[src/rtl/fifo_wr_arbiter.sv]
// fifo_wr_arbiter: round-robin packet arbiter feeding the write side of an async FIFO.
// A channel owns the FIFO from its grant until the beat carrying ch_last_i is accepted,
// so packets are never interleaved. Every FIFO word is {channel id, last, data}, with
// the id in the MSBs. The write to the FIFO is registered, giving one cycle of latency.
//
// Ports:
//   wr_clk_i          write-domain clock
//   wr_rst_n_i        asynchronous active-low reset
//   ch_valid_i        per-channel beat valid
//   ch_data_i         per-channel payload, channel k at [k*DATA_WIDTH +: DATA_WIDTH]
//   ch_last_i         per-channel end-of-packet marker
//   ch_ready_o        per-channel beat accept (only the granted channel, only in XFER)
//   fifo_prog_full_i  FIFO programmable-full; blocks new grants and beat acceptance
//   fifo_full_i       FIFO full; blocks beat acceptance
//   fifo_wr_en_o      registered FIFO write enable
//   fifo_din_o        registered FIFO write word
//   grant_o           currently granted channel
//   busy_o            high while a packet is being transferred
//
// The integrator must set PROG_FULL_NUM <= FIFO_DEEP-2. ch_ready_o is computed from the
// flags alone and never from fifo_wr_en_o, so one registered write can still be in flight
// when prog_full rises. That margin keeps the in-flight write from overflowing the FIFO.
module fifo_wr_arbiter #(
  parameter int unsigned NUM_CH     = 4,
  parameter int unsigned DATA_WIDTH = 8,
  localparam int unsigned CH_W      = (NUM_CH > 1) ? $clog2(NUM_CH) : 1,
  localparam int unsigned FW        = DATA_WIDTH + CH_W + 1
) (
  input  logic                         wr_clk_i,
  input  logic                         wr_rst_n_i,
  input  logic [NUM_CH-1:0]            ch_valid_i,
  input  logic [NUM_CH*DATA_WIDTH-1:0] ch_data_i,
  input  logic [NUM_CH-1:0]            ch_last_i,
  output logic [NUM_CH-1:0]            ch_ready_o,
  input  logic                         fifo_prog_full_i,
  input  logic                         fifo_full_i,
  output logic                         fifo_wr_en_o,
  output logic [FW-1:0]                fifo_din_o,
  output logic [CH_W-1:0]              grant_o,
  output logic                         busy_o
);

  typedef enum logic [0:0] {StIdle, StXfer} state_e;

  state_e                state_q, state_d;
  logic [CH_W-1:0]       grant_q, grant_d;
  logic [CH_W-1:0]       rr_ptr_q, rr_ptr_d;
  logic                  wr_en_q, wr_en_d;
  logic [FW-1:0]         din_q, din_d;

  logic [CH_W-1:0]       pick;
  logic                  pick_vld;
  int unsigned           idx;
  logic [CH_W-1:0]       idx_w;

  logic                  beat_ok;
  logic                  cur_valid;
  logic                  cur_last;
  logic [DATA_WIDTH-1:0] cur_data;
  logic                  accept;

  // First valid channel at or above rr_ptr, wrapping modulo NUM_CH.
  always_comb begin
    pick     = '0;
    pick_vld = 1'b0;
    idx      = 0;
    idx_w    = '0;
    for (int unsigned i = 0; i < NUM_CH; i++) begin
      idx   = (32'(rr_ptr_q) + i) % NUM_CH;
      idx_w = CH_W'(idx);
      if (!pick_vld && ch_valid_i[idx_w]) begin
        pick     = idx_w;
        pick_vld = 1'b1;
      end
    end
  end

  assign beat_ok   = ~fifo_prog_full_i & ~fifo_full_i;
  assign cur_valid = ch_valid_i[grant_q];
  assign cur_last  = ch_last_i[grant_q];
  assign cur_data  = ch_data_i[grant_q*DATA_WIDTH +: DATA_WIDTH];
  assign accept    = (state_q == StXfer) & cur_valid & beat_ok;

  always_comb begin
    ch_ready_o = '0;
    if (state_q == StXfer) begin
      ch_ready_o[grant_q] = beat_ok;
    end
  end

  always_comb begin
    state_d  = state_q;
    grant_d  = grant_q;
    rr_ptr_d = rr_ptr_q;
    wr_en_d  = 1'b0;
    din_d    = din_q;
    unique case (state_q)
      StIdle: begin
        if (pick_vld && !fifo_prog_full_i) begin
          grant_d = pick;
          state_d = StXfer;
        end
      end
      StXfer: begin
        if (accept) begin
          wr_en_d = 1'b1;
          din_d   = {grant_q, cur_last, cur_data};
          if (cur_last) begin
            rr_ptr_d = (grant_q == CH_W'(NUM_CH - 1)) ? '0 : grant_q + CH_W'(1);
            state_d  = StIdle;
          end
        end
      end
    endcase
  end

  always_ff @(posedge wr_clk_i or negedge wr_rst_n_i) begin
    if (!wr_rst_n_i) begin
      state_q  <= StIdle;
      grant_q  <= '0;
      rr_ptr_q <= '0;
      wr_en_q  <= 1'b0;
      din_q    <= '0;
    end else begin
      state_q  <= state_d;
      grant_q  <= grant_d;
      rr_ptr_q <= rr_ptr_d;
      wr_en_q  <= wr_en_d;
      din_q    <= din_d;
    end
  end

  assign fifo_wr_en_o = wr_en_q;
  assign fifo_din_o   = din_q;
  assign grant_o      = grant_q;
  assign busy_o       = (state_q == StXfer);

endmodule

[config.mk]
export PLATFORM = ihp-sg13g2
export DESIGN_NAME = fifo_wr_arbiter
export DESIGN_NICKNAME = d
export VERILOG_FILES = /design/src/rtl/fifo_wr_arbiter.sv
export SDC_FILE = /design/constraint.sdc
export NUM_CORES = 1
export LEC_CHECK = 0
export BUFFER_PORTS_ARGS = -buffer_cell sg13g2_buf_2
export CAP_MARGIN = 20
export CORE_ASPECT_RATIO = 1.5
export CORE_MARGIN = 30
export CORE_UTILIZATION = 30
export DETAILED_ROUTE_END_ITERATION = 8
export PLACE_DENSITY = 0.55
export SLEW_MARGIN = 20
export SYNTH_ARGS = -nofsm -noshare
export SYNTH_HDL_FRONTEND = slang
export SYNTH_SLANG_ARGS = --single-unit
export TNS_END_PERCENT = 20
[constraint.sdc]
create_clock -name wr_clk_i -period 1.44 [get_ports wr_clk_i]
set_clock_uncertainty 0.2 [all_clocks]
set_input_delay 0.288 -clock wr_clk_i [delete_from_list [all_inputs] [get_ports wr_clk_i]]
set_output_delay 0.288 -clock wr_clk_i [all_outputs]
set_load 0.01 [all_outputs]
Word level (Yosys, flattened, before mapping). Index checks and enable logic that the tools add are counted. Widths: inputs -> output; s select.

Bits in latches: 0. Input bits: 44. ROM bits: 0. Output and inout bits: 19. Bits in writable memories: 0. Memories kept: 0. Bits in registers: 17. Word-level logic and storage cells: 66.

Shift-type cells: 1. Multiplexer cells: 30. Bitwise operators: 7. Divide/modulo/power cells: 0. Order comparisons: 6. Equality and inequality tests: 1. Reductions and logical operators: 12. Add/subtract/negate cells: 4. $mul: 0.

Operator list (number): $shiftx 32x6->8 (1); $mux 1 (16); $lt 2x3->1 const B (5); $bmux 1 s2 (6); $mux 2 (5); $logic_and 1x1->1 (5); $add 2x1->2 const B (2); $add 2x2->2 const B (2); $and 4x4->4 (1); $logic_not 1->1 (4); $mux 4 (1); $reduce_and 2->1 (2); $and 1x1->1 (3); $not 1->1 (3); $reduce_and 3->1 (1); $demux 1 s2 (1); $eq 2x2->1 const B (1); $ge 2x1->1 const B (1); $pmux 1 s2 (1).

Logic depth before layout (Yosys ltp). Gate-level depths: netlist of the first run.

Word-level depth: 15. Depth in mapped cells: 6. Mapped depth without buffers: 4.

Least setup slack after synthesis of the first run. No wires, ideal clock.

Kind: flip-flop to output port. From: reg grant_q[0] (netlist: grant_o[0]). To: out ch_ready_o[1]. Path buffers: 2. Setup slack: 0.222 ns. Stages on the path, launching flop included: 5. Arrival: 0.730 ns. Cells stage by stage: dfrbpq_1 buf_8 buf_2 inv_1 nor3_1.

Word-level cells in the longest chain between the ends: 6. Elaborated cells on any way between the ends: 7. Classes of those cells: order compare (2); mux (3); bitwise (1); reduce/logical (1).

Ends and longest elaborated chain: start: declaration (line 46) `logic [CH_W-1:0] grant_q, grant_d;`; start signal: assignment (line 126) `grant_q <= grant_d;`; $lt 2x3->1 (implied by the code) or $ge 2x1->1 (tied branches) (line 87) `ch_ready_o[grant_q] = beat_ok;`; $logic_and 1x1->1 (implied by the code) (line 87); $mux 1 (implied by the code) (line 87); $demux 1 s2 (*) (line 87); $and 4x4->4 (no line) (*); $mux 4 (*) (line 86) `if (state_q == StXfer) begin`; end: declaration (line 34) `output logic [NUM_CH-1:0] ch_ready_o,`.

Every way passes the cells marked *; elsewhere a longest branch is shown, timed or not.

Final worst setup path of the first run.
From: in fifo_prog_full_i. To: out ch_ready_o[3].

Word-level cells in the longest chain between the ends: 4.

Ends and longest elaborated chain: start: declaration (line 35) `input logic fifo_prog_full_i,`; $not 1->1 (line 78) `assign beat_ok = ~fifo_prog_full_i & ~fifo_full_i;`; $and 1x1->1 (line 78); $and 4x4->4 (no line); $mux 4 (line 86).

No other way between the ends.

==> results of run 1 <==
## through the flow
step | utilization (%) | hold slack [ns] | std cells | setup slack (ns)
after global placement | 40.2 | 0.0784 | 152 | 0.120
after floorplan | - | 0.0877 | 86 | 0.222
after global routing | 41.8 | 0.0826 | 160 | 0.0124
after CTS | 41.7 | 0.0859 | 160 | 0.0412
after detailed placement | 40.2 | 0.0782 | 152 | 0.0449
final | 41.8 | 0.0879 | 160 | 0.0615
## registers in the layout (all words and copies together), names as in the netlist
signal        count
fifo_din_o       11
grant_o           2
rr_ptr_q          2
busy_o            1
fifo_wr_en_o      1
## worst max-delay path by stage
stage / from / endpoint / cells after the start
2_1_floorplan: grant_o[0] / ch_ready_o[1] / 4
3_3_place_gp: fifo_prog_full_i / rr_ptr_q[0] / 5
3_5_place_dp: fifo_prog_full_i / rr_ptr_q[0] / 5
4_1_cts: grant_o[1] / ch_ready_o[1] / 3
5_1_grt: fifo_prog_full_i / ch_ready_o[3] / 5
6_report: fifo_prog_full_i / ch_ready_o[3] / 5
## power groups by stage
stage               clock [W]  combinational (W)  sequential [W]
global placement            0           0.000856         0.00105
detailed placement          0           0.000871         0.00106
floorplan                   0           0.000572         0.00105
global route         0.000271           0.000922         0.00107
finish               0.000245           0.000854         0.00105
CTS                  0.000255           0.000871         0.00105
## final cells by class
type	count	area share (%)
inverter	6	1.37
timing repair buffer	71	25.1
clock buffer	5	2.88
sequential	17	33.0
clock inverter	3	0.647
multi-input combinational	58	37.0
## logic make-up (layout without fill, tap and decap cells)
| group | count (synthesis) | count (layout) | share of synthesized area, % |
|---|---|---|---|
| XOR/XNOR | 1 | 1 | 0.779 |
| AND/OR/NAND/NOR | 23 | 23 | 11.5 |
| multiplexers | 23 | 23 | 32.0 |
| AO/OA/AOI/OAI | 11 | 11 | 5.74 |
| buffers and inverters | 11 | 85 | 5.26 |
| flip-flops | 17 | 17 | 44.7 |
## per-layer routing
| metal | up-vias | GRT usage [%] | routed length [µm] |
|---|---|---|---|
| Metal3 | 16 | 6.52 | 2750 |
| Metal4 | 0 | 0 | 56 |
| Metal1 | 486 | - | - |
| Metal2 | 419 | 9.27 | 2680 |
| Metal5 | - | 0 | 0 |
## placed cells by master, fill, tap and decap left out, drive strengths merged
cell type / n
a21o: 2
a21oi: 4
and2: 1
buf: 76
dfrbpq: 17
inv: 9
mux2: 14
mux4: 9
nand2: 3
nand2b: 3
nand3: 4
nand3b: 2
nand4: 2
nor2: 3
nor3: 3
nor4: 1
o21ai: 5
or3: 1
xor2: 1
## timing repair
| action | in CTS | in global routing |
|---|---|---|
| gates resized for setup | 1 | 2 |
| setup buffers | 0 | 0 |
| gates cloned | 0 | 0 |
| setup endpoints to repair | 2 | 2 |
==> metrics.csv, run 1 <==
stage,metric,value,unit
drt,total number of vias,921,
logic_synthesis,dominant cell by count in the synthesized netlist,dfrbpq_1,
logic_synthesis,Synth area leaders,"dfrbpq_1 (45%), mux4_1 (18%), mux2_1 (14%), o21ai_1 (2.4%), a21oi_1 (1.9%)",
layout,fill count,376,
place,I/O Buffers,62,
power,Sw Ratio,25.9,%
floorplan,Core ar.,6030,µm²
floorplan,Die Height,157,µm
drt,routed wire length,5480,µm
timing,Slew headroom,91.0,%
logic_synthesis,predominant post-synthesis flop cell,dfrbpq_1,
layout,multi-input combinational cell area,933,µm²
critical_path,CP max stage delay,0.17,ns
power,power per cell area,854,nW/µm²
critical_path,CP startpoint kind,primary input,
layout,FF/Latch Area,833,µm²
critical_path,"delay-heaviest family, CP",simple AND/OR/NAND/NOR gates,
timing,RSZ-0062 raised after global routing,no,
critical_path,Critical Path RT,0.95,ns
critical_path,Reg-to-Reg Start,grant_o[0],
logic_synthesis,syn_nets,130,
floorplan,Initial Util,30.9,%
global_routing,grt total ovfl,0,
global_routing,initial antenna violation count,0,
critical_path,worst r2r dst,rr_ptr_q[0],
clock_network,Sink Count,17,
clock_network,CTS tree,built,
clock_network,Skew-Pair Late Insertion Delay,0.18,ns
logic_synthesis,sequential fraction of the synthesis area,44.7,%
logic_synthesis,Yosys cell types,21,
drt,DR DRC count,0,
critical_path,Reg2Reg Depth,4,
logic_synthesis,Yosys top cell area share,44.7,%
logic_synthesis,Post-Syn Area,1860,µm²
logic_synthesis,YS warnings,1,
power,Internal Power,0.00159,W
layout,Final Net Count,203,
timing,TNS Setup,0,ns
power,Psw,0.000559,W
place,HPWL after DPL,4780,µm
global_routing,GRT Resource Usage Total,3.86,%
power,clock network power share,11.4,%
power,Comb pwr share,39.7,%
timing,Tcrit/Tclk final,95.7,%
place,routability cong.,0.604,
power,total power,0.00215,W
global_routing,vias in the first global route,988,
layout,share of cells above drive strength 1,44.4,%
timing,Tightest Pin Transition,0.226,ns
critical_path,CP max stage cell,nand3_1,
timing,Final Setup Violations,0,
clock_network,# hold bufs at CTS,0,
logic_synthesis,"area leader, netlist",dfrbpq_1,
clock_network,root buf cell,buf_4,
outcome,outcome,"finished, final reports clean",
critical_path,critical path class,primary input to output pin,
critical_path,worst path bufs/invs,2,
power,LEAKAGE,234,nW
timing,Slew Limit Fails,0,
critical_path,R2R Setup Slk,0.12,ns
floorplan,Die Width,124,µm
floorplan,I/O pin cnt,63,
drt,via-per-instance ratio,5.76,
timing,clock period minus worst slack,1.38,ns
power,maximum vdd ir drop,3.87,mV
global_routing,largest net degree at the start of global routing,9,
layout,design area,2520,µm²
timing,final hold vios,0,
clock_network,CTS Buf Count,5,
critical_path,crit path max fanout,4,
logic_synthesis,most frequent cells after synthesis,"dfrbpq_1 (17), mux2_1 (14), mux4_1 (9)",
place,Post-Place Cell Area,2430,µm²
clock_network,H-tree Lvls,2,
logic_synthesis,syn_area_per_cell,21.7,µm²
floorplan,num rows,25,
drt,remaining antenna violation count after routing,0,
timing,Fmax,0.725,GHz
layout,area grow syn2layout,35.3,%
logic_synthesis,Yosys reg bits,17,
power,register share of total power,48.9,%
critical_path,endpoint type of the worst setup path,output pin,
min_path,Hold Path Class,primary input to asynchronous set/reset pin,
global_routing,global-route wire length before repair,7680,µm
floorplan,TAP cells,0,
clock_network,clock slew at reported path FFs,0.04,ns
layout,number of diodes,0,
critical_path,critical-path cell list,buf_2 > nor2_1 > nand3_1 > nor2_1 > buf_2,
drt,drt first pass iters,4,
clock_network,Clock Path Buffers,2,
floorplan,die area,19500,µm²
timing,max-fanout violation count,0,
logic_synthesis,post-synthesis instance total,86,
critical_path,CP Data Arrival Time,0.89,ns
drt,detailed router's first-iteration violation count,22,
drt,drt wl/cell,34.3,µm
job,max-cap violations,0,
Note: power is estimated with default switching activity, not from simulation.
==> run 2, diff against run 1 <==
--- a/config.mk
+++ b/config.mk
@@ -7,11 +7,10 @@
 export LEC_CHECK = 0
 export BUFFER_PORTS_ARGS = -buffer_cell sg13g2_buf_2
 export CAP_MARGIN = 20
-export CORE_ASPECT_RATIO = 1.5
 export CORE_MARGIN = 30
-export CORE_UTILIZATION = 30
+export CORE_UTILIZATION = 46
 export DETAILED_ROUTE_END_ITERATION = 8
-export PLACE_DENSITY = 0.55
+export PLACE_DENSITY = 0.8
 export SLEW_MARGIN = 20
 export SYNTH_ARGS = -nofsm -noshare
 export SYNTH_HDL_FRONTEND = slang
==> metrics.csv, run 2 (synthesis gave the netlist of run 1 again) <==
stage,metric,value,unit
layout,share of cells above drive strength 1,45.1,%
timing,Slew Limit Fails,0,
timing,Slew headroom,90.8,%
layout,final core occ,66.8,%
drt,DR DRC count,0,
critical_path,Critical Path RT,1.32,ns
job,max-cap violations,0,
layout,Largest register FFs,11,
critical_path,critical path class,flip-flop to flip-flop,
place,I/O Buffers,62,
timing,TNS Setup,0,ns
floorplan,TAP cells,0,
timing,Tcrit/Tclk final,94.6,%
clock_network,CTS tree,built,
clock_network,H-tree Lvls,2,
clock_network,root buf cell,buf_2,
drt,via-per-instance ratio,5.84,
timing,Fmax,0.734,GHz
critical_path,CP startpoint kind,flip-flop,
layout,"commonest non-fill, non-tap cell in the layout",buf_2,
clock_network,Skew-Pair Late Insertion Delay,0.19,ns
drt,total number of vias,958,
timing,Tightest Pin Transition,0.230,ns
timing,Worst Hold Slack,0.0706,ns
floorplan,I/O pin cnt,63,
drt,detailed router's first-iteration violation count,64,
critical_path,Reg-to-Reg Start,grant_o[0],
layout,number of diodes,0,
critical_path,CP max stage delay,0.23,ns
floorplan,die area,15300,µm²
clock_network,clock slew at reported path FFs,0.05,ns
power,maximum vdd ir drop,4.14,mV
drt,remaining antenna violation count after routing,0,
clock_network,CTS Buf Count,5,
layout,area grow syn2layout,37.3,%
floorplan,num rows,16,
global_routing,initial antenna violation count,0,
timing,Final Setup Violations,0,
place,HPWL after DPL,4590,µm
critical_path,Critical Path Start,grant_o[0],
outcome,outcome,"finished, final reports clean",
floorplan,Die Width,124,µm
timing,RSZ-0062 raised after global routing,no,
global_routing,vias in the first global route,990,
layout,fill count,181,
critical_path,CP max stage cell,mux4_1,
power,LEAKAGE,100,nW
power,power per cell area,843,nW/µm²
global_routing,global-route wire length before repair,7570,µm
critical_path,crit path max fanout,8,
layout,FF/Latch Area,836,µm²
floorplan,Initial Util,48.6,%
layout,"commonest cells after routing, fill and taps aside","buf_2 (70), dfrbpq_1 (15), mux2_1 (14), inv_1 (9), mux4_1 (9)",
drt,drt first pass iters,4,
timing,final hold vios,0,
critical_path,critical-path cell list,buf_8 > mux4_1 > nand3_1 > buf_1 > mux2_1,
global_routing,grt total ovfl,0,
global_routing,largest net degree at the start of global routing,9,
floorplan,Die Height,124,µm
layout,multi-input combinational cell area,933,µm²
critical_path,endpoint type of the worst setup path,flip-flop,
timing,clock period minus worst slack,1.36,ns
critical_path,CP Data Arrival Time,1.24,ns
layout,Final Net Count,207,
place,routability cong.,0.584,
clock_network,Sink Count,17,
timing,max-fanout violation count,0,
global_routing,GRT Resource Usage Total,4.66,%
min_path,Hold Path Class,primary input to asynchronous set/reset pin,
floorplan,Core ar.,3830,µm²
clock_network,# hold bufs at CTS,0,
drt,drt wl/cell,33.2,µm
drt,routed wire length,5440,µm
clock_network,Clock Path Buffers,2,
[run 2: cell count changes in the layout (fill, tap and decap cells not counted), sizes merged]
| cell | delta |
|---|---|
| buf | +4 |
[run 2: through the flow]
step	area (µm²)	worst slack [ns]	power (W)	instances
detailed placement	2430	0.00514	0.00193	153
floorplan	1860	0.222	0.00163	86
CTS	2520	0.00218	0.00213	161
global route	2560	0.0143	0.00226	164
finish	2560	0.0772	0.00216	164
global placement	2430	0.0494	0.00190	153
[run 2: critical path: cells and delay by family, from the launching register on]
family	cells	cell delay, ns
flip-flops	1	0.21
AND/OR/NAND/NOR	1	0.08
buffers and inverters	2	0.31
multiplexers	2	0.45
[run 2: power by group]
part           internal [W]  switching (W)
combinational      0.000570       0.000360
clock             0.0000750       0.000108
sequential         0.000940       0.000103
total               0.00159       0.000571
[run 2: layout make-up]
cell class | count | area share [%]
Clock buffer | 5 | 1.77
Timing Repair Buffer | 75 | 27.2
Inverter | 6 | 1.28
Sequential cell | 17 | 32.7
Clock inverter | 3 | 0.638
Multi-Input combinational cell | 58 | 36.5
[run 2: routing by layer]
layer   wire length (µm)  vias up  part of all wire, %  track usage (%)
Metal5                 0        -                    0                0
Metal1                 -      498                    -                -
Metal4                75        0                  1.4                0
Metal2              2880      435                   53             11.2
Metal3              2480       25                   46             7.76
[run 2: path summary, 6_finish.rpt]
check,endpoint,slack (ns),cells after the start
max reg2reg,fifo_din_o[6],0.08,5
min in group wr_clk_i,fifo_din_o[9],0.11,2
max in group asynchronous,fifo_din_o[10],0.68,2
max,fifo_din_o[6],0.08,5
min reg2reg,fifo_din_o[9],0.11,2
min,fifo_din_o[0],0.07,1
[run 2: what timing repair did]
| item | in CTS | in global routing |
|---|---|---|
| setup buffers | 0 | 3 |
| gates resized for setup | 5 | 2 |
| setup endpoints to repair | 3 | 4 |
==> run 3, diff against run 2 <==
--- a/config.mk
+++ b/config.mk
@@ -10,6 +10,7 @@
 export CORE_MARGIN = 30
 export CORE_UTILIZATION = 46
 export DETAILED_ROUTE_END_ITERATION = 8
+export MAX_ROUTING_LAYER = Metal4
 export PLACE_DENSITY = 0.8
 export SLEW_MARGIN = 20
 export SYNTH_ARGS = -nofsm -noshare
==> metrics.csv, run 3 (synthesis gave the netlist of run 1 again) <==
stage,metric,value,unit
outcome,outcome,"finished, final reports clean",
drt,DR WL Metal4,69,µm
critical_path,crit path max fanout,8,
power,Psw,0.000569,W
timing,Tightest Pin Transition,0.233,ns
clock_network,H-tree Lvls,2,
power,clock network power share,8.4,%
timing,clock period minus worst slack,1.36,ns
layout,Final Net Count,207,
place,routability cong.,0.733,
global_routing,largest net degree at the start of global routing,9,
floorplan,num rows,16,
timing,Worst Hold Slack,0.0715,ns
layout,design area,2560,µm²
clock_network,Sink Count,17,
timing,Fmax,0.733,GHz
clock_network,Skew-Pair Late Insertion Delay,0.19,ns
layout,area grow syn2layout,37.3,%
drt,detailed router's first-iteration violation count,61,
timing,max-fanout violation count,0,
clock_network,root buf cell,buf_2,
clock_network,CTS tree,built,
min_path,Hold Path Class,primary input to asynchronous set/reset pin,
power,Sw Ratio,26.4,%
critical_path,critical-path cell list,buf_8 > mux4_1 > nand3_1 > buf_1 > mux2_1,
power,power per cell area,842,nW/µm²
timing,RSZ-0062 raised after global routing,no,
place,cell count after placement,153,
drt,DR DRC count,0,
clock_network,CTS Buf Count,5,
global_routing,vias in the first global route,1000,
place,HPWL after DPL,4590,µm
floorplan,die area,15300,µm²
floorplan,TAP cells,0,
drt,DR WL Metal3,2500,µm
timing,Slew Limit Fails,0,
drt,remaining antenna violation count after routing,0,
timing,final hold vios,0,
drt,drt wl/cell,33.2,µm
power,register share of total power,48.5,%
layout,number of diodes,0,
critical_path,CP Data Arrival Time,1.24,ns
clock_network,# hold bufs at CTS,0,
power,maximum vdd ir drop,4.13,mV
critical_path,"delay-heaviest family, CP",multiplexers,
timing,TNS Setup,0,ns
critical_path,worst path bufs/invs,2,
clock_network,Clock Path Buffers,2,
critical_path,critical path class,flip-flop to flip-flop,
floorplan,Die Width,124,µm
drt,routed length on Metal2,2870,µm
drt,via-per-instance ratio,5.82,
place,I/O Buffers,62,
critical_path,CP startpoint kind,flip-flop,
timing,Final Setup Violations,0,
floorplan,Initial Util,48.6,%
global_routing,GRT Resource Usage Total,6.47,%
drt,total number of vias,955,
floorplan,I/O pin cnt,63,
power,LEAKAGE,100,nW
global_routing,grt total ovfl,0,
place,Post-Place Cell Area,2430,µm²
critical_path,Critical Path RT,1.32,ns
layout,share of cells above drive strength 1,45.1,%
timing,Slew headroom,90.7,%
floorplan,Die Height,124,µm
power,Comb pwr share,43.1,%
drt,routed wire length,5450,µm
critical_path,endpoint type of the worst setup path,flip-flop,
timing,Tcrit/Tclk final,94.8,%
global_routing,global-route wire length before repair,7610,µm
critical_path,CP max stage delay,0.23,ns
layout,"commonest cells after routing, fill and taps aside","buf_2 (70), dfrbpq_1 (15), mux2_1 (14), inv_1 (9), mux4_1 (9)",
layout,Largest register FFs,11,
critical_path,CP max stage cell,mux4_1,
global_routing,initial antenna violation count,0,
floorplan,Core ar.,3830,µm²
drt,drt first pass iters,4,
power,Internal Power,0.00159,W
layout,non-filler instance count after layout,164,
job,max-cap violations,0,
clock_network,clock slew at reported path FFs,0.05,ns
layout,"commonest non-fill, non-tap cell in the layout",buf_2,
-- run 3: cell counts in the layout (fill, tap and decap cells not counted) --
No cell type changed its count.
-- run 3: path summary, 6_finish.rpt --
check | end | depth (start not counted) | slack [ns] | startpoint
max in group asynchronous | fifo_din_o[6] | 2 | 0.68 | wr_rst_n_i
min reg2reg | fifo_din_o[9] | 2 | 0.11 | fifo_din_o[9]
max | fifo_din_o[6] | 5 | 0.08 | grant_o[0]
min in group wr_clk_i | fifo_din_o[9] | 2 | 0.11 | fifo_din_o[9]
min | fifo_din_o[0] | 1 | 0.07 | wr_rst_n_i
max reg2reg | fifo_din_o[6] | 5 | 0.08 | grant_o[0]
-- run 3: through the flow --
| stage | setup WS, ns | util (%) | total power [W] |
|---|---|---|---|
| after CTS | 0.00218 | 65.7 | 0.00213 |
| after floorplan | 0.222 | - | 0.00163 |
| after detailed placement | 0.00514 | 63.5 | 0.00193 |
| after global placement | 0.0494 | 63.5 | 0.00190 |
| after global routing | 0.0143 | 66.8 | 0.00226 |
| final | 0.0754 | 66.8 | 0.00215 |
-- run 3: layer usage --
metal	part of all wire, %	up-vias	GRT usage, %
Metal1	-	497	-
Metal2	53	435	11.3
Metal3	46	23	7.76
Metal4	1.3	0	0
Metal5	0	-	-
-- run 3: power groups by stage --
stage / clock network, W / logic (W) / registers, W
detailed placement: 0 / 0.000870 / 0.00106
global route: 0.000203 / 0.000996 / 0.00106
CTS: 0.000187 / 0.000887 / 0.00106
global placement: 0 / 0.000849 / 0.00105
finish: 0.000181 / 0.000929 / 0.00104
floorplan: 0 / 0.000572 / 0.00105
-- run 3: final cells by class --
cell class,count,area (µm²)
multi-input cells,58,933
flip-flops and latches,17,836
inverters,6,32.7
clock buffers,5,45.4
clock inverters,3,16.3
fillers,181,1270
repair buffers,75,695
-- run 3: repair_timing --
| action | in CTS | in global routing |
|---|---|---|
| setup buffers | 0 | 3 |
| setup endpoints to repair | 3 | 4 |
| resized for setup | 5 | 2 |
